`config.mk`:
```
export PLATFORM = asap7
export DESIGN_NAME = if_prefetch_unit
export DESIGN_NICKNAME = d
export VERILOG_FILES = /design/src/rtl/if_prefetch_unit.sv
export SDC_FILE = /design/constraint.sdc
export NUM_CORES = 1
export LEC_CHECK = 0
export ABC_AREA = 1
export BUFFER_PORTS_ARGS = -buffer_cell BUFx2_ASAP7_75t_R
export CAP_MARGIN = 10
export CORE_MARGIN = 1
export CORE_UTILIZATION = 35
export CORNER = WC
export DETAILED_ROUTE_END_ITERATION = 10
export GPL_TIMING_DRIVEN = 1
export PLACE_DENSITY = 0.62
export SYNTH_ARGS = -nofsm -noshare
export SYNTH_HDL_FRONTEND = slang
export SYNTH_SLANG_ARGS = --single-unit
```
`constraint.sdc`:
```
# times in ps, capacitances in fF
create_clock -name CLOCK -period 850 [get_ports CLOCK]
set_input_delay 170 -clock CLOCK [delete_from_list [all_inputs] [get_ports CLOCK]]
set_output_delay 170 -clock CLOCK [all_outputs]
set_load 2 [all_outputs]
```
`src/rtl/if_prefetch_unit.sv`:
```
// Instruction-fetch stage: pipelined IM requests feed a DEPTH-entry
// prefetch queue toward ID, with redirect flush and stale-response drop.
module if_prefetch_unit #(
  parameter int                    ADDR_WIDTH   = 32,
  parameter logic [ADDR_WIDTH-1:0] RESET_VECTOR = 32'hBFC00000,
  parameter int                    DEPTH        = 4
) (
  input  logic                         CLOCK,
  input  logic                         RESET,
  input  logic                         STALL,
  input  logic [ADDR_WIDTH-1:0]        AltPC_IN,
  input  logic                         AltPCEnable_IN,
  input  logic [ADDR_WIDTH-1:0]        JumpReg_IN,
  input  logic                         JumpRegEnable_IN,
  output logic                         IM_Req_OUT,
  output logic [ADDR_WIDTH-1:0]        IM_Addr_OUT,
  input  logic                         IM_Gnt_IN,
  input  logic                         IM_RValid_IN,
  input  logic [31:0]                  IM_RData_IN,
  output logic                         ID_Valid_OUT,
  output logic [31:0]                  ID_Instr_OUT,
  output logic [ADDR_WIDTH-1:0]        ID_PC_OUT,
  output logic [ADDR_WIDTH-1:0]        ID_PCPlus4_OUT,
  output logic [$clog2(DEPTH+1)-1:0]   Occupancy_OUT
);

  localparam int PW = $clog2(DEPTH);
  localparam int CW = $clog2(DEPTH+1);
  localparam logic [CW:0]           L_DEPTH = (CW+1)'(DEPTH);
  localparam logic [ADDR_WIDTH-1:0] L_FOUR  = ADDR_WIDTH'(4);
  localparam logic [ADDR_WIDTH-1:0] L_ALIGN = ~ADDR_WIDTH'(3);

  logic [31:0]           r_q_instr [DEPTH];
  logic [ADDR_WIDTH-1:0] r_q_pc    [DEPTH];
  logic [PW-1:0]         r_head;
  logic [PW-1:0]         r_tail;
  logic [CW-1:0]         r_count;
  logic [CW-1:0]         r_inflight;
  logic [CW-1:0]         r_drop;
  logic [ADDR_WIDTH-1:0] r_fetch_pc;
  logic [ADDR_WIDTH-1:0] r_resp_pc;

  logic                  w_redirect;
  logic [ADDR_WIDTH-1:0] w_target;
  logic [CW:0]           w_credit_sum;
  logic                  w_req;
  logic                  w_grant;
  logic                  w_rsp;
  logic                  w_pop;
  logic                  w_push;
  logic                  w_drop_hit;

  assign w_redirect   = JumpRegEnable_IN | AltPCEnable_IN;
  assign w_target     = (JumpRegEnable_IN ? JumpReg_IN : AltPC_IN) & L_ALIGN;
  assign w_credit_sum = {1'b0, r_count} + {1'b0, r_inflight};
  assign w_req        = !RESET && !w_redirect && (w_credit_sum < L_DEPTH);
  assign w_grant      = w_req && IM_Gnt_IN;
  // Responses with nothing outstanding are spurious and ignored
  assign w_rsp        = IM_RValid_IN && (r_inflight != '0);
  assign w_drop_hit   = w_rsp && (r_drop != '0);
  assign w_push       = w_rsp && (r_drop == '0) && !w_redirect;
  assign w_pop        = (r_count != '0) && !STALL;

  assign IM_Req_OUT     = w_req;
  assign IM_Addr_OUT    = r_fetch_pc;
  assign ID_Valid_OUT   = (r_count != '0);
  assign ID_Instr_OUT   = (r_count != '0) ? r_q_instr[r_head] : 32'h0;
  assign ID_PC_OUT      = r_q_pc[r_head];
  assign ID_PCPlus4_OUT = r_q_pc[r_head] + L_FOUR;
  assign Occupancy_OUT  = r_count;

  always_ff @(posedge CLOCK) begin
    if (RESET) begin
      r_head     <= '0;
      r_tail     <= '0;
      r_count    <= '0;
      r_inflight <= '0;
      r_drop     <= '0;
      r_fetch_pc <= RESET_VECTOR;
      r_resp_pc  <= RESET_VECTOR;
    end else begin
      r_inflight <= r_inflight + CW'(w_grant) - CW'(w_rsp);
      if (w_redirect) begin
        // Everything still outstanding belongs to the old path
        r_fetch_pc <= w_target;
        r_resp_pc  <= w_target;
        r_head     <= '0;
        r_tail     <= '0;
        r_count    <= '0;
        r_drop     <= r_inflight - CW'(w_rsp);
      end else begin
        if (w_grant) begin
          r_fetch_pc <= r_fetch_pc + L_FOUR;
        end
        if (w_drop_hit) begin
          r_drop <= r_drop - CW'(1);
        end
        if (w_push) begin
          r_q_instr[r_tail] <= IM_RData_IN;
          r_q_pc[r_tail]    <= r_resp_pc;
          r_tail            <= r_tail + PW'(1);
          r_resp_pc         <= r_resp_pc + L_FOUR;
        end
        if (w_pop) begin
          r_head <= r_head + PW'(1);
        end
        r_count <= r_count + CW'(w_push) - CW'(w_pop);
      end
    end
  end

endmodule

```
`asap7_excerpts/config.mk`:
```
# Some lines of asap7/config.mk
# The design's config.mk overrides what is set with ?=.
export DONT_USE_CELLS          = *x1p*_ASAP7* *xp*_ASAP7*
export DONT_USE_CELLS          += SDF* ICG*
export IO_PLACER_H             ?= M4
export IO_PLACER_V             ?= M5
export MIN_ROUTING_LAYER       ?= M2
export MIN_CLK_ROUTING_LAYER   ?= M4
export MAX_ROUTING_LAYER       ?= M7
```
`asap7_excerpts/tech.lef`:
```
# Some lines of asap7/lef/asap7_tech_1x_201209.lef
LAYER M2
  TYPE ROUTING ;
  DIRECTION HORIZONTAL ;
  WIDTH 0.018 ;
  PITCH 0.045 0.036 ;
END M2
LAYER M3
  TYPE ROUTING ;
  DIRECTION VERTICAL ;
  PITCH 0.036 ;
  WIDTH 0.018 ;
END M3
LAYER M4
  TYPE ROUTING ;
  DIRECTION HORIZONTAL ;
  PITCH 0.048 ;
  WIDTH 0.024 ;
END M4
LAYER M5
  TYPE ROUTING ;
  DIRECTION VERTICAL ;
  PITCH 0.048 ;
  WIDTH 0.024 ;
END M5
LAYER M6
  TYPE ROUTING ;
  DIRECTION HORIZONTAL ;
  PITCH 0.064 ;
  WIDTH 0.032 ;
END M6
LAYER M7
  TYPE ROUTING ;
  DIRECTION VERTICAL ;
  PITCH 0.064 ;
  WIDTH 0.032 ;
  TYPE ROUTING ;
  DIRECTION VERTICAL ;
END M7
# Some lines of asap7/lef/asap7sc7p5t_28_R_1x_220121a.lef
SITE asap7sc7p5t
  CLASS CORE ;
  SIZE 0.054 BY 0.270 ;
END asap7sc7p5t
```
`asap7_excerpts/setRC.tcl`:
```
# Some lines of asap7/setRC.tcl
# Resistance in kohm and capacitance in fF, per um of wire. Final timing uses extracted values instead.
set_layer_rc -layer M2 -resistance 4.62311E-02 -capacitance 1.84542E-01
set_layer_rc -layer M3 -resistance 3.63251E-02 -capacitance 1.53955E-01
set_layer_rc -layer M4 -resistance 2.03083E-02 -capacitance 1.89434E-01
set_layer_rc -layer M5 -resistance 1.93005E-02 -capacitance 1.71593E-01
set_layer_rc -layer M6 -resistance 1.18619E-02 -capacitance 1.76146E-01
set_layer_rc -layer M7 -resistance 1.25311E-02 -capacitance 1.47030E-01
set_wire_rc -signal -resistance 3.23151E-02 -capacitance 1.73323E-01
set_wire_rc -clock -resistance 5.13971E-02 -capacitance 1.44549E-01
```
`asap7_excerpts/cells.lib`:
```
/* An excerpt, not the whole library; the values are those that the flow read. It holds, for a
   selection of cell families, the type with the most total area after synthesis (run 1). Some cells
   of the worst setup path after layout (run 1) are included. Some of that path's arcs have their
   delay table, with only the index points near the path's slews and loads. Units and nominal
   conditions, the same in each file, are given once. Other cells, attributes and tables are
   omitted. */
/* asap7/lib/NLDM/asap7sc7p5t_AO_RVT_SS_nldm_211120.lib.gz */
library (asap7sc7p5t_AO_RVT_SS_nldm_211120) {
  delay_model : table_lookup;
  capacitive_load_unit (1,ff);
  leakage_power_unit : "1pW";
  time_unit : "1ps";
  voltage_unit : "1V";
  nom_temperature : 100;
  nom_voltage : 0.63;
  operating_conditions (PVT_0P63V_100C) {
    process : 1;
    temperature : 100;
    voltage : 0.63;
  }
  lu_table_template (delay_template_7x7_x1) {
    variable_1 : input_net_transition;
    variable_2 : total_output_net_capacitance;
  }
  cell (AO21x1_ASAP7_75t_R) {
    area : 0.08748;
    leakage_power () {
      value : 1595.57;
    }
    pin (Y) {
      direction : output;
      function : "(A1 * A2) + (B)";
      timing () {
        related_pin : "A2";
        timing_sense : positive_unate;
        timing_type : combinational;
        cell_fall (delay_template_7x7_x1) {
          index_1 ("40, 80");
          index_2 ("0.72, 1.44, 2.88");
          values ( \
            "38.4522, 42.9665, 50.8931", \
            "46.2973, 51.1757, 59.4184" \
          );
        }
      }
    }
    pin (A1) {
      direction : input;
      capacitance : 0.514506;
      rise_capacitance : 0.514506;
      fall_capacitance : 0.50706;
    }
    pin (A2) {
      direction : input;
      capacitance : 0.528252;
      rise_capacitance : 0.528014;
      fall_capacitance : 0.528252;
    }
    pin (B) {
      direction : input;
      capacitance : 0.529141;
      rise_capacitance : 0.525341;
      fall_capacitance : 0.529141;
    }
  }
}
/* asap7/lib/NLDM/asap7sc7p5t_INVBUF_RVT_SS_nldm_220122.lib.gz */
library (asap7sc7p5t_INVBUF_RVT_SS_nldm_211120) {
  lu_table_template (delay_template_7x7_x1) {
    variable_1 : input_net_transition;
    variable_2 : total_output_net_capacitance;
  }
  cell (BUFx16f_ASAP7_75t_R) {
    area : 0.32076;
    pin (Y) {
      direction : output;
      function : "A";
      timing () {
        related_pin : "A";
        timing_sense : positive_unate;
        timing_type : combinational;
        cell_fall (delay_template_7x7_x1) {
          index_1 ("20, 40");
          index_2 ("46.08, 92.16");
          values ( \
            "49.0332, 64.4658", \
            "56.3024, 71.7307" \
          );
        }
      }
    }
    pin (A) {
      direction : input;
      capacitance : 2.1762;
      rise_capacitance : 2.1762;
      fall_capacitance : 2.17447;
    }
  }
}
/* asap7/lib/NLDM/asap7sc7p5t_OA_RVT_SS_nldm_211120.lib.gz */
library (asap7sc7p5t_OA_RVT_SS_nldm_211120) {
  cell (OA21x2_ASAP7_75t_R) {
    area : 0.10206;
    leakage_power () {
      value : 2495.68;
    }
    pin (Y) {
      direction : output;
      function : "(A1 * B) + (A2 * B)";
    }
    pin (A1) {
      direction : input;
      capacitance : 0.513005;
      rise_capacitance : 0.508331;
      fall_capacitance : 0.513005;
    }
    pin (A2) {
      direction : input;
      capacitance : 0.542924;
      rise_capacitance : 0.542924;
      fall_capacitance : 0.542145;
    }
    pin (B) {
      direction : input;
      capacitance : 0.531608;
      rise_capacitance : 0.531608;
      fall_capacitance : 0.525547;
    }
  }
}
/* asap7/lib/NLDM/asap7sc7p5t_SEQ_RVT_SS_nldm_220123.lib */
library (asap7sc7p5t_SEQ_RVT_SS_nldm_220123) {
  lu_table_template (delay_template_7x7) {
    variable_1 : input_net_transition;
    variable_2 : total_output_net_capacitance;
  }
  cell (DFFHQNx1_ASAP7_75t_R) {
    area : 0.2916;
    leakage_power () {
      value : 3148.24;
    }
    pin (QN) {
      direction : output;
      function : "IQN";
    }
    pin (CLK) {
      direction : input;
      capacitance : 0.446638;
      rise_capacitance : 0.446567;
      fall_capacitance : 0.446638;
    }
    pin (D) {
      direction : input;
      capacitance : 0.524726;
      rise_capacitance : 0.524726;
      fall_capacitance : 0.518657;
    }
    ff (IQN,IQNN) {
      clocked_on : "CLK";
      next_state : "!D";
    }
  }
  cell (DFFHQNx3_ASAP7_75t_R) {
    area : 0.32076;
    pin (QN) {
      direction : output;
      function : "IQN";
      timing () {
        related_pin : "CLK";
        timing_sense : non_unate;
        timing_type : rising_edge;
        cell_fall (delay_template_7x7) {
          index_1 ("20, 40");
          index_2 ("1.44, 2.88");
          values ( \
            "106.925, 114.678", \
            "113.859, 121.628" \
          );
        }
      }
    }
    pin (CLK) {
      direction : input;
      capacitance : 0.447474;
      rise_capacitance : 0.447474;
      fall_capacitance : 0.446853;
    }
    pin (D) {
      direction : input;
      capacitance : 0.52504;
      rise_capacitance : 0.52504;
      fall_capacitance : 0.518945;
    }
    ff (IQN,IQNN) {
      clocked_on : "CLK";
      next_state : "!D";
    }
  }
}
/* asap7/lib/NLDM/asap7sc7p5t_SIMPLE_RVT_SS_nldm_211120.lib.gz */
library (asap7sc7p5t_SIMPLE_RVT_SS_nldm_211120) {
  lu_table_template (delay_template_7x7_x1) {
    variable_1 : input_net_transition;
    variable_2 : total_output_net_capacitance;
  }
  cell (AND2x2_ASAP7_75t_R) {
    area : 0.08748;
    pin (Y) {
      direction : output;
      function : "(A * B)";
      timing () {
        related_pin : "B";
        timing_sense : positive_unate;
        timing_type : combinational;
        cell_rise (delay_template_7x7_x1) {
          index_1 ("20, 40");
          index_2 ("1.44, 2.88");
          values ( \
            "32.8624, 38.5289", \
            "39.1545, 44.7979" \
          );
        }
      }
    }
    pin (A) {
      direction : input;
      capacitance : 0.447496;
      rise_capacitance : 0.447496;
      fall_capacitance : 0.437154;
    }
    pin (B) {
      direction : input;
      capacitance : 0.490388;
      rise_capacitance : 0.489888;
      fall_capacitance : 0.490388;
    }
  }
  cell (AND3x2_ASAP7_75t_R) {
    area : 0.10206;
    pin (Y) {
      direction : output;
      function : "(A * B * C)";
      timing () {
        related_pin : "C";
        timing_sense : positive_unate;
        timing_type : combinational;
        cell_rise (delay_template_7x7_x1) {
          index_1 ("20, 40");
          index_2 ("1.44, 2.88, 5.76");
          values ( \
            "44.7684, 51.4141, 62.4758", \
            "48.6515, 55.1477, 66.2" \
          );
        }
      }
    }
    pin (A) {
      direction : input;
      capacitance : 0.548068;
      rise_capacitance : 0.547896;
      fall_capacitance : 0.548068;
    }
    pin (B) {
      direction : input;
      capacitance : 0.509482;
      rise_capacitance : 0.509482;
      fall_capacitance : 0.499963;
    }
    pin (C) {
      direction : input;
      capacitance : 0.542222;
      rise_capacitance : 0.542222;
      fall_capacitance : 0.531635;
    }
  }
  cell (NAND2x1_ASAP7_75t_R) {
    area : 0.08748;
    pin (Y) {
      direction : output;
      function : "(!A) + (!B)";
      timing () {
        related_pin : "A";
        timing_sense : negative_unate;
        timing_type : combinational;
        cell_rise (delay_template_7x7_x1) {
          index_1 ("20, 40");
          index_2 ("0.72, 1.44, 2.88, 5.76, 11.52");
          values ( \
            "20.3222, 25.1208, 34.5319, 53.1347, 90.0094", \
            "27.0473, 32.5429, 42.1174, 60.3528, 97.3364" \
          );
        }
      }
    }
    pin (A) {
      direction : input;
      capacitance : 0.924899;
      rise_capacitance : 0.924899;
      fall_capacitance : 0.89242;
    }
    pin (B) {
      direction : input;
      capacitance : 0.924444;
      rise_capacitance : 0.924352;
      fall_capacitance : 0.924444;
    }
  }
  cell (NAND3x1_ASAP7_75t_R) {
    area : 0.16038;
    pin (Y) {
      direction : output;
      function : "(!A) + (!B) + (!C)";
      timing () {
        related_pin : "A";
        timing_sense : negative_unate;
        timing_type : combinational;
        cell_fall (delay_template_7x7_x1) {
          index_1 ("10, 20");
          index_2 ("0.72, 1.44");
          values ( \
            "11.3986, 14.6918", \
            "14.2021, 17.6987" \
          );
        }
      }
    }
    pin (A) {
      direction : input;
      capacitance : 1.2053;
      rise_capacitance : 1.2042;
      fall_capacitance : 1.2053;
    }
    pin (B) {
      direction : input;
      capacitance : 1.17111;
      rise_capacitance : 1.17111;
      fall_capacitance : 1.12726;
    }
    pin (C) {
      direction : input;
      capacitance : 1.11928;
      rise_capacitance : 1.11928;
      fall_capacitance : 1.06684;
    }
  }
  cell (NOR2x1_ASAP7_75t_R) {
    area : 0.08748;
    leakage_power () {
      value : 1352.53;
    }
    pin (Y) {
      direction : output;
      function : "(!A * !B)";
    }
    pin (A) {
      direction : input;
      capacitance : 0.940205;
      rise_capacitance : 0.913092;
      fall_capacitance : 0.940205;
    }
    pin (B) {
      direction : input;
      capacitance : 0.955654;
      rise_capacitance : 0.955654;
      fall_capacitance : 0.953931;
    }
  }
}
```
=== Yosys cells after proc, flatten, opt, wreduce, memory -nomap -nowiden ===
Memories as Yosys holds them, arrays and structs flattened. A register that Yosys moved wholly into a read port is not among the register bits.
Cells that the tools add are included.

* Flip-flop bits (word level): 77
* Latch bits: 0
* RAM bits: 256
* ROM bits: 0
* Input port bits: 103
* Output and inout bits: 133
* Word-level logic and storage cells: 60
* Memories kept: 2

* Add/subtract/negate cells: 12
* $mul: 0
* Divide/modulo/power cells: 0
* Order comparisons: 1
* Equal/unequal tests: 0
* Shifts and indexed selects: 0
* Multiplexer cells: 16
* Bitwise gates (word level): 1
* Reduce and logical (&&, ||, !) cells: 19

{| class="wikitable"
|+ Memories
! memory !! depth !! width !! rd ports !! clocked after memory_dff !! write ports !! RTL line !! text
|-
| r_q_instr || 4 || 32 || 1 || 1 || 1 || 33 || <nowiki>logic [31:0] r_q_instr [DEPTH];</nowiki>
|-
| r_q_pc || 4 || 32 || 1 || 1 || 1 || 34 || <nowiki>logic [ADDR_WIDTH-1:0] r_q_pc [DEPTH];</nowiki>
|}

{| class="wikitable"
|+ Operators with widths
! cell !! number
|-
| $mux W32 || 6
|-
| $add A32 B3 Y32 const B || 3
|-
| $reduce_bool A3 Y1 || 3
|-
| $sub A3 B1 Y3 || 3
|-
| $logic_and A1 B1 Y1 || 8
|-
| $mux W2 || 4
|-
| $add A3 B1 Y3 || 2
|-
| $mux W3 || 2
|-
| $reduce_bool A2 Y1 || 3
|-
| $add A2 B1 Y2 const B || 2
|-
| $add A3 B3 Y4 || 1
|-
| $lt A4 B3 Y1 const B || 1
|-
| $mux W1 || 4
|-
| $logic_not A1 Y1 || 3
|-
| $logic_not A3 Y1 || 1
|-
| $sub A3 B1 Y3 const B || 1
|-
| $reduce_or A2 Y1 || 1
|-
| $or A1 B1 Y1 || 1
|}

=== Logic depth before layout (Yosys ltp) ===
Gate-level depths: netlist (run 1).

* Depth after elaboration: 8
* Depth in mapped cells: 13
* Depth with buffers taken out: 11

=== Least setup slack after synthesis (run 1) ===
No wires, ideal clock.

* Path type: flip-flop to output port
* Start: reg (tool-made name)
* End: out ID_PCPlus4_OUT[22]
* Arrival time: 504.5 ps
* Data required time: 680.0 ps
* Slack: 175.5 ps
* Stages on the path, launching flop included: 13
* Buffers on the path: 2
* Path through: DFFHQNx1 BUFx6f INVx5 BUFx4f OAI21x1 OAI22x1 NOR2x1 NAND2x1 NOR2x2 NAND3x2 NOR2x1 NAND2x1 XNOR2x2

{| class="wikitable"
|+ RTL lines
! what !! RTL line !! text
|-
| end, declared || 23 || <nowiki>output logic [ADDR_WIDTH-1:0] ID_PCPlus4_OUT,</nowiki>
|}

=== Cells and area after synthesis (run 1), for the excerpt's cell types ===
{| class="wikitable"
|+ Instances and area
! cell !! number !! total area (um2)
|-
| DFFHQNx1 || 323 || 94.187
|-
| AO21x1 || 491 || 42.953
|-
| NOR2x1 || 352 || 30.793
|-
| OA21x2 || 110 || 11.227
|-
| NAND2x1 || 76 || 6.648
|-
| AND2x2 || 37 || 3.237
|-
| NAND3x1 || 5 || 0.802
|-
| types not in the excerpt (30) || 601 || 55.871
|-
| total || 1,995 || 245.717
|}

=== Worst setup path after layout (run 1), arc by arc ===
Extracted parasitics: loads include the wires, and delays are computed at the effective capacitance, not at the whole load.

* Path type: flip-flop to output port
* Launch clock arrival: 129.3 ps

{| class="wikitable"
|+ Arc by arc
! cell !! pins !! transitions !! input wire delay (ps) !! input transition (ps) !! fanout !! load capacitance (fF) !! arc delay (ps) !! output arrival (ps)
|-
| DFFHQNx3 || CLK to QN || rise to fall || 0.0 || 22.9 || 2 || 2.24 || 112.2 || 241.5
|-
| BUFx4f || A to Y || fall to fall || 0.1 || 48.6 || 3 || 8.63 || 48.7 || 290.3
|-
| BUFx16f || A to Y || fall to fall || 0.7 || 31.0 || 65 || 55.28 || 45.9 || 336.9
|-
| AO21x1 || A2 to Y || fall to fall || 15.3 || 72.3 || 1 || 0.61 || 44.0 || 396.2
|-
| AO21x1 || B to Y || fall to fall || 0.0 || 15.6 || 1 || 1.15 || 36.6 || 432.8
|-
| NAND2x1 || A to Y || fall to rise || 0.1 || 20.3 || 2 || 3.14 || 36.0 || 469.0
|-
| BUFx2 || A to Y || rise to rise || 1.0 || 56.3 || 5 || 3.86 || 49.4 || 519.4
|-
| AND3x2 || C to Y || rise to rise || 0.2 || 35.0 || 4 || 3.36 || 56.0 || 575.6
|-
| AND2x2 || B to Y || rise to rise || 0.2 || 37.9 || 1 || 1.34 || 38.1 || 613.8
|-
| NAND3x1 || A to Y || rise to fall || 0.1 || 18.1 || 1 || 1.11 || 15.5 || 629.5
|-
| NAND2x1 || A to Y || fall to rise || 0.1 || 22.0 || 1 || 0.74 || 21.1 || 650.7
|-
| BUFx3 || A to Y || rise to rise || 0.1 || 22.6 || 1 || 2.20 || 29.9 || 680.7
|}

* Arrival time: 680.9 ps
* Data required time: 680.0 ps
* Slack: -0.9 ps

==> flow_summary_export.csv, run 1 <==
group,metric,value,unit
run_status,status,"finished, violations left",
run_status,violations,"negative setup slack",
critical_path,crit_slowest_cell,"DFFHQNx3",
grt,grt_pass1_wl,8680,microns
route,ant_nets,0,
min_path,hold_depth,2,
grt,grtUsageTotal,8.22,%
sta,period_share,100,%
critical_path,cp_max_fo,65,
critical_path,critPathTopFamily,"buffers and inverters",
sta,hold_violations,0,
clock_network,htree_levels,1,
clock_network,cts_tree,"done",
yosys,synth.yosys.warnings,1,
critical_path,arrival,681,ps
floorplan,die-area,812,sq um
placement,pre_cts_ws,62.5,ps
sta,period_minus_slack,851,ps
route,vias_per_cell,7.29,
clock_network,hold_buffers,0,
clock_network,cts_buffers,21,
critical_path,r2r_cells,7,
min_path,worstHoldPathType,"in -> reg",
sta,timing.fmax,1180,MHz
placement,gp_congestion,0.543,
pwr,ir_drop,1.79,mV
layout,final.fill_count,3321,
grt,overflow,0,
critical_path,path_cells,"BUFx4f, BUFx16f, AO21x1, AO21x1, NAND2x1, BUFx2, AND3x2, AND2x2, NAND3x1, NAND2x1, BUFx3",
floorplan,initial_core_util,35.5,%
route,wl_per_cell,2.31,microns
yosys,syn_avg_cell_area,0.123,sq um
job,cap_violations,0,
pwr,power_leakage,3500,nW
route,via_count,17800,
layout,diodes,0,
floorplan,io_pins,236,
clock_network,clk_pin_slew_worst_paths,24,ps
sta,skew,14.0,ps
pwr,p_total,1.17,mW
sta,finalSetupTns,-0.872,ps
sta,worstMarginPinSlew,267,ps
floorplan,die_h,28.5,microns
yosys,ys_seq_elements,323,
route,firstDrtPassIters,4,
critical_path,required,680,ps
critical_path,cpPeakStageDelay,112,ps
pwr,p_per_area,4220,nW/um^2
yosys,synthCells,1995,
critical_path,path_buf_inv,4,
critical_path,critPathCaptureType,"output pin",
sta,setup_slack,-0.872,ps
critical_path,crit_cells,11,
floorplan,num_rows,97,
layout,nets,2290,
sta,relSlewSlack,16.5,%
clock_network,clockBufferDepth,3,
route,post-route-drc-count,0,
floorplan,core,693,sq um
critical_path,worstSetupPathType,"reg -> out",
yosys,synthFlopType,"DFFHQNx1",
route,initialDrtViolationCount,309,
clock_network,cts_sinks,323,
yosys,syn_area,246,sq um
placement,numPortBuffers,225,
grt,grt_max_degree,74,
critical_path,start_kind,"flip-flop",
placement,hpwl,3880,microns
layout,drive_gt1_share,26.1,%
sta,hold_ws,74.2,ps
clock_network,clk_latency,132,ps
sta,rsz0062_at_grt,"true",
clock_network,root_buffer,"BUFx8",
sta,slew_viol_final,0,
layout,areaGrowthSynthToFinish,13.3,%
floorplan,die_w,28.5,microns
grt,grt_pass1_vias,16500,
route,totalWireLength,5650,microns
sta,setup_viol,1,
layout,final_util,40.2,%
yosys,ys_seq_area_share,38.3,%
yosys,synth_async_sr_flop_share,0,%
yosys,synth_cell_types,37,
## through the flow
step | instances | instance area, sq um
after detailed placement | 2363 | 262
after floorplan | 2000 | 246
after CTS | 2440 | 278
after global placement | 2363 | 262
after global routing | 2443 | 278
final | 2443 | 278
## placed cells by master (no fill, tap or decap), types with 6 or more instances in the layout
cell and count:
OR2x2 8, OA211x2 10, AND4x1 8, BUFx2 252, AND3x1 42, AO21x1 491
NAND2x1 69, OAI22x1 8, NAND2x2 9, NOR2x1 348, OR4x1 6, TIELOx1 6
NOR2x2 10, BUFx5 6, OR3x1 11, BUFx16f 21, BUFx3 20, AOI21x1 112
INVx1 117, DFFHQNx1 321, BUFx6f 21, AND2x2 35, XOR2x2 25, OA21x2 110
OAI21x1 71
## report_power, final
group | leakage [nW] | internal (mW) | switching [mW]
clock network | 184 | 0.156 | 0.134
registers | 1040 | 0.442 | 0.0381
logic | 2270 | 0.207 | 0.194
total | 3500 | 0.805 | 0.366
## worst reg2reg max path, stage delays in order, from the launching register on
cell and delay [ps]:
DFFHQNx1 119, NAND2x1 44, OA21x2 58, AND3x1 61
AND3x1 152, BUFx5 112, NOR2x1 25, AO21x1 35
## cells in the mapped netlist, types with 2 or more instances
| cell | instances | area share (%) |
|---|---|---|
| AND3x1 | 44 | 1.6 |
| OR2x2 | 8 | 0.28 |
| NAND3x1 | 5 | 0.33 |
| AO21x1 | 491 | 17 |
| NOR2x1 | 352 | 13 |
| AND5x1 | 3 | 0.14 |
| BUFx4f | 6 | 0.28 |
| BUFx2 | 132 | 3.9 |
| AND4x1 | 8 | 0.33 |
| OR4x1 | 6 | 0.25 |
| FAx1 | 2 | 0.17 |
| NOR3x1 | 2 | 0.13 |
| BUFx6f | 2 | 0.12 |
| NAND2x2 | 2 | 0.12 |
| NAND2x1 | 76 | 2.7 |
| OA211x2 | 10 | 0.47 |
| OAI21x1 | 71 | 3.4 |
| INVx1 | 120 | 2.1 |
| AND2x2 | 37 | 1.3 |
| INVx2 | 3 | 0.071 |
| OA21x2 | 110 | 4.6 |
| BUFx3 | 6 | 0.21 |
| NOR2x2 | 6 | 0.36 |
| DFFHQNx1 | 323 | 38 |
| XOR2x2 | 25 | 1.6 |
| AOI21x1 | 112 | 5.3 |
| OAI22x1 | 8 | 0.47 |
| OR3x1 | 11 | 0.39 |
| AOI221x1 | 4 | 0.33 |
| XNOR2x2 | 3 | 0.20 |
## area by class of cell
class                   instances  area, sq um  area share (%)
flip-flops and latches        323         94.2            33.8
repair inverters                2        0.219          0.0785
clock buffers                  30         7.84            2.82
clock inverters                 8         1.57           0.565
inverters                     124         5.72            2.05
repair buffers                306         25.8            9.27
tie cells                       6        0.262          0.0942
multi-input cells            1401          136            48.7
well taps                     243         7.09            2.54
## flip-flops by register name, summed over array words and instances, names as in the netlist, named ones only
register / count
r_drop: 3
r_q_instr: 128
Occupancy_OUT: 3
r_q_pc: 120
r_inflight: 3
r_head: 2
r_resp_pc: 30
r_tail: 2
IM_Addr_OUT: 30
## timing repair
item	in CTS	in global routing
cloned	4	0
setup buffers	35	3
resized for setup	60	15
setup endpoints to repair	18	16
pin swaps	27	12
## worst paths after layout
check | startpoint | endpoint | slack [ps]
min reg2reg | r_head[1] | flip-flop | 83
min | IM_RData_IN[17] | r_q_instr[1][17] | 74
max | flip-flop | ID_PCPlus4_OUT[31] | -0.9
max reg2reg | r_inflight[1] | r_q_pc[2][31] | 229
## layer usage
| metal | global-route usage (%) | routed length (microns) | vias to the layer above |
|---|---|---|---|
| M5 | 1.28 | 129 | 0 |
| M3 | 15.6 | 2540 | 859 |
| M6 | 0 | 0 | 0 |
| M1 | - | - | 7032 |
| M2 | 21.1 | 2460 | 9804 |
| M4 | 2.06 | 521 | 120 |
| M7 | 0 | 0 | - |
## logic make-up after synthesis
family | Yosys count | share of synthesized area (%)
other cells | 1 | 0.0178
flops | 323 | 38.3
fa+ha+maj | 2 | 0.166
simple gates | 563 | 20.8
compound gates | 808 | 32.1
buf+inv | 270 | 6.78
xor+xnor | 28 | 1.83
No activity file was read; power rests on OpenSTA's default activity.
==> run 2, diff against run 1 <==
Settings changed: CELL_PAD_IN_SITES_DETAIL_PLACEMENT from default to 0, CELL_PAD_IN_SITES_GLOBAL_PLACEMENT from default to 1, PLACE_DENSITY 0.62 to 0.73.
==> flow_summary_export.csv, run 2 (synthesized netlist as in run 1, its figures left out) <==
group,metric,value,unit
layout,final_common_cell,"AO21x1",
job,cap_violations,0,
min_path,hold_depth,2,
layout,top_register,"r_q_instr",
sta,setup_slack,2.81,ps
route,initialDrtViolationCount,349,
sta,period_share,99.7,%
route,wl_m4,535,microns
layout,areaGrowthSynthToFinish,12.6,%
pwr,ir_drop,1.69,mV
clock_network,clk_pin_slew_worst_paths,23,ps
critical_path,arrival,677,ps
sta,worstMarginPinSlew,273,ps
route,wl_m3,2660,microns
route,firstDrtPassIters,4,
layout,final_util,39.9,%
route,wl_per_cell,2.37,microns
pwr,p_per_area,4220,nW/um^2
critical_path,worstSetupPathType,"reg -> out",
clock_network,clockBufferDepth,3,
floorplan,io_pins,236,
layout,instances_no_fill,2432,
sta,period_minus_slack,847,ps
layout,final_cell_mix,"AO21x1, NOR2x1, DFFHQNx1",
floorplan,die_h,28.5,microns
grt,grt_pass1_vias,16400,
placement,gp_congestion,0.543,
min_path,worstHoldPathType,"in -> reg",
sta,timing.fmax,1180,MHz
placement,placed_cell_area,262,sq um
floorplan,initial_core_util,35.5,%
route,ant_nets,0,
layout,largest_reg_flops,128,
pwr,sw_frac_of_total,30.4,%
sta,slew_viol_final,0,
layout,diodes,0,
grt,overflow,0,
critical_path,critPathCaptureType,"output pin",
pwr,comb_power_share,33.8,%
layout,nets,2280,
placement,numPortBuffers,225,
placement,post-place-cells,2361,
layout,design_area,277,sq um
grt,grt_max_degree,77,
run_status,status,"complete, no violations",
floorplan,core,693,sq um
pwr,switching_power,0.354,mW
grt,grt_pass1_wl,8760,microns
grt,grtUsageTotal,8.33,%
sta,rsz0062_at_grt,"true",
clock_network,cts_buffers,20,
pwr,seqPwrFrac,41.3,%
clock_network,root_buffer,"BUFx8",
route,vias_per_cell,7.27,
sta,hold_violations,0,
floorplan,die-area,812,sq um
route,via_count,17700,
placement,pre_cts_ws,50.4,ps
pwr,power_leakage,3490,nW
route,totalWireLength,5770,microns
clock_network,cts_tree,"done",
critical_path,r2r_cells,9,
pwr,clockPowerShare,24.9,%
sta,setup_viol,0,
critical_path,cp_max_fo,22,
sta,skew,12.5,ps
clock_network,clk_latency,131,ps
floorplan,num_rows,97,
pwr,internal_power,0.809,mW
route,wl_m2,2460,microns
floorplan,die_w,28.5,microns
critical_path,start_kind,"flip-flop",
layout,largestRegisters,"r_q_instr (128), r_q_pc (120)",
sta,relSlewSlack,14.7,%
clock_network,htree_levels,1,
clock_network,cts_sinks,323,
route,post-route-drc-count,0,
placement,hpwl,3910,microns
layout,drive_gt1_share,25.4,%
critical_path,required,680,ps
-- run 2: cell type report --
type / count / area [sq um]
tie cells: 6 / 0.262
flip-flops and latches: 323 / 94.2
fillers: 3313 / 416
well taps: 243 / 7.09
clock inverters: 2 / 0.146
clock buffers: 34 / 8.56
inverters: 124 / 5.69
repair inverters: 2 / 0.190
repair buffers: 297 / 25.2
multi-input cells: 1401 / 135
-- run 2: critical path: stages, from the launching register on --
cell and delay (ps):
DFFHQNx3 112, BUFx12f 42, BUFx8 55, AO21x1 39, AO21x1 36, NAND2x1 35
BUFx2 52, AND3x1 59, AND2x2 43, NAND3x1 15, NAND2x1 22, BUFx3 30
-- run 2: power by group through the flow --
stage	clock network, mW	logic [mW]	registers, mW
finish	0.290	0.394	0.482
global route	0.305	0.416	0.485
CTS	0.294	0.393	0.482
detailed placement	0	0.381	0.493
global placement	0	0.378	0.493
floorplan	0	0.298	0.489
-- run 2: per-stage QoR --
step / setup TNS [ps] / hold slack, ps / power [mW]
after floorplan: 0 / 84.2 / 0.787
after global placement: 0 / 87.0 / 0.871
after detailed placement: 0 / 88.1 / 0.874
after CTS: -6.18 / 73.9 / 1.17
after global routing: -257 / 70.2 / 1.21
final: 0 / 80.4 / 1.17
-- run 2: timing repair --
action | in CTS | in global routing
setup endpoints to repair | 19 | 15
pin swaps | 21 | 15
setup buffers | 23 | 7
cloned | 5 | 0
hold buffers | 0 | 0
resized for setup | 48 | 22
-- run 2: per-layer routing --
metal  vias up  GRT usage [%]  share of wire [%]
M1        7011              -                  -
M2        9743           20.9                 43
M3         812           16.2                 46
M4         110           2.35                9.3
M5           2           1.14                1.9
M6           0              0                  0
M7           -              0                  0
-- run 2: final timing paths --
| check | end | from | slack [ps] |
|---|---|---|---|
| max | ID_PCPlus4_OUT[31] | flip-flop | 3 |
| min | r_q_instr[2][12] | IM_RData_IN[12] | 80 |
| max reg2reg | IM_Addr_OUT[15] | r_inflight[0] | 210 |
| min reg2reg | flip-flop | r_head[1] | 88 |
==> run 3, diff against run 2 <==
Clock period 850 ps to 1060 ps, I/O delays scaled along.
==> flow_summary_export.csv, run 3 (synthesized netlist as in run 1, its figures left out) <==
group,metric,value,unit
clock_network,clockBufferDepth,3,
sta,skew,13.0,ps
critical_path,crit_cells,10,
route,via_count,17400,
layout,areaGrowthSynthToFinish,10.2,%
layout,final_cell_mix,"AO21x1, NOR2x1, DFFHQNx1",
critical_path,arrival,801,ps
clock_network,post-cts-setup-buffer-count,0,
route,totalWireLength,5570,microns
layout,design_area,271,sq um
critical_path,path_cells,"INVx5, BUFx5, AO21x1, NAND2x1, AND2x2, NAND2x1, NOR2x1, NAND2x1, XNOR2x2, BUFx2",
min_path,worstHoldPathType,"reg -> reg",
critical_path,critPathTopFamily,"buffers and inverters",
placement,numPortBuffers,225,
layout,final.fill_count,3381,
sta,worstMarginPinSlew,299,ps
critical_path,start_kind,"flip-flop",
floorplan,die_w,28.5,microns
route,post-route-drc-count,0,
floorplan,die_h,28.5,microns
floorplan,core,693,sq um
sta,relSlewSlack,6.56,%
clock_network,root_buffer,"BUFx8",
floorplan,num_rows,97,
run_status,status,"complete, no violations",
sta,rsz0062_at_grt,"false",
min_path,hold_depth,1,
clock_network,clk_pin_slew_worst_paths,23,ps
sta,finalSetupTns,0,ps
sta,period_share,95.6,%
layout,diodes,0,
sta,slew_viol_final,0,
min_path,worstHoldStart,"r_head[1]",
job,cap_violations,0,
critical_path,reg2reg_from,"r_inflight[1]",
layout,multi_input_area,135,sq um
placement,gp_congestion,0.567,
critical_path,r2r_end,"r_q_instr[2][24]",
route,wl_per_cell,2.33,microns
critical_path,critPathCaptureType,"output pin",
sta,timing.fmax,987,MHz
clock_network,cts_buffers,21,
clock_network,clk_latency,130,ps
placement,hpwl,3850,microns
pwr,p_per_area,3380,nW/um^2
sta,setup_viol,0,
layout,top_register,"r_q_instr",
clock_network,hold_buffers,0,
layout,final_common_cell,"AO21x1",
clock_network,cts_tree,"done",
layout,ff_latch_area,94.2,sq um
pwr,ir_drop,1.50,mV
route,vias_per_cell,7.27,
critical_path,crit_top_cell,"NAND2x1",
critical_path,required,848,ps
grt,grt_pass1_vias,16200,
route,firstDrtPassIters,4,
layout,nets,2239,
grt,grt_pass1_wl,8610,microns
critical_path,worstSetupPathType,"reg -> out",
critical_path,reg2reg_slack,406,ps
critical_path,r2r_cells,7,
floorplan,initial_core_util,35.5,%
layout,largest_reg_flops,128,
layout,largestRegisters,"r_q_instr (128), r_q_pc (120)",
route,ant_nets,0,
critical_path,cpPeakStageDelay,148,ps
sta,hold_violations,0,
route,initialDrtViolationCount,307,
critical_path,cp_max_fo,52,
sta,period_minus_slack,1013,ps
grt,grtUsageTotal,8.14,%
clock_network,htree_levels,1,
floorplan,die-area,812,sq um
grt,grt_max_degree,93,
pwr,power_leakage,3270,nW
clock_network,cts_sinks,323,
layout,drive_gt1_share,23.6,%
grt,overflow,0,
placement,placed_cell_area,262,sq um
critical_path,path_buf_inv,3,
critical_path,crit_slowest_cell,"DFFHQNx3",
floorplan,io_pins,236,
[run 3: cell types whose count changed in the layout (fill, tap and decap cells not counted), moves of 2 or more]
cell,change
BUFx3,-15
BUFx2,-14
BUFx6f,-9
BUFx12f,-5
BUFx5,+5
BUFx24,-3
NAND2x1,+3
NAND2x2,-3
NOR2x1,+3
NOR2x2,-3
BUFx16f,-2
BUFx4f,-2
CKINVDCx5p33,+2
INVx5,+2
[run 3: worst max-delay path by stage]
stage,slack (ps),endpoint,start
6_report,47,ID_PCPlus4_OUT[22],flip-flop
3_5_place_dp,170,ID_PCPlus4_OUT[22],flip-flop
5_1_grt,0.9,ID_PCPlus4_OUT[22],flip-flop
3_3_place_gp,169,ID_PCPlus4_OUT[22],flip-flop
2_1_floorplan,344,ID_PCPlus4_OUT[22],flip-flop
4_1_cts,29,ID_PCPlus4_OUT[22],flip-flop
[run 3: what timing repair did]
item                       in CTS  in global routing
hold endpoints to repair        0                  0
setup endpoints to repair       0                  1
resized for setup               0                  1
[run 3: layout make-up]
cell class,count,area share (%)
Tap cell,243,2.62
Inverter,124,2.07
Timing Repair Buffer,257,7.20
Clock inverter,8,0.544
Multi-Input combinational cell,1401,49.8
Clock buffer,29,2.84
Tie cell,6,0.0970
Sequential cell,323,34.8
[run 3: through the flow]
step / std cells / utilization [%] / setup slack, ps / total power, mW / hold slack (ps)
finish: 2391 / 39.1 / 47.0 / 0.916 / 87.8
global route: 2391 / 39.1 / 0.851 / 0.948 / 90.4
CTS: 2391 / 39.1 / 28.5 / 0.924 / 87.6
detailed placement: 2354 / 37.7 / 170 / 0.699 / 88.0
global placement: 2354 / 37.7 / 169 / 0.696 / 86.4
floorplan: 2000 / - / 344 / 0.631 / 84.2
[run 3: routing by layer]
metal / vias up / wire, microns / track usage (%)
M1: 6930 / - / -
M7: - / 0 / 0
M4: 120 / 520 / 2.54
M5: 2 / 115 / 1.14
M2: 9516 / 2390 / 20.2
M6: 0 / 0 / 0
M3: 813 / 2550 / 15.9
[run 3: power breakdown]
| part | switching, mW | internal [mW] | total, mW |
|---|---|---|---|
| Sequential | 0.0306 | 0.355 | 0.386 |
| Clock | 0.106 | 0.123 | 0.229 |
| Combinational | 0.147 | 0.151 | 0.300 |
| Total | 0.284 | 0.629 | 0.916 |
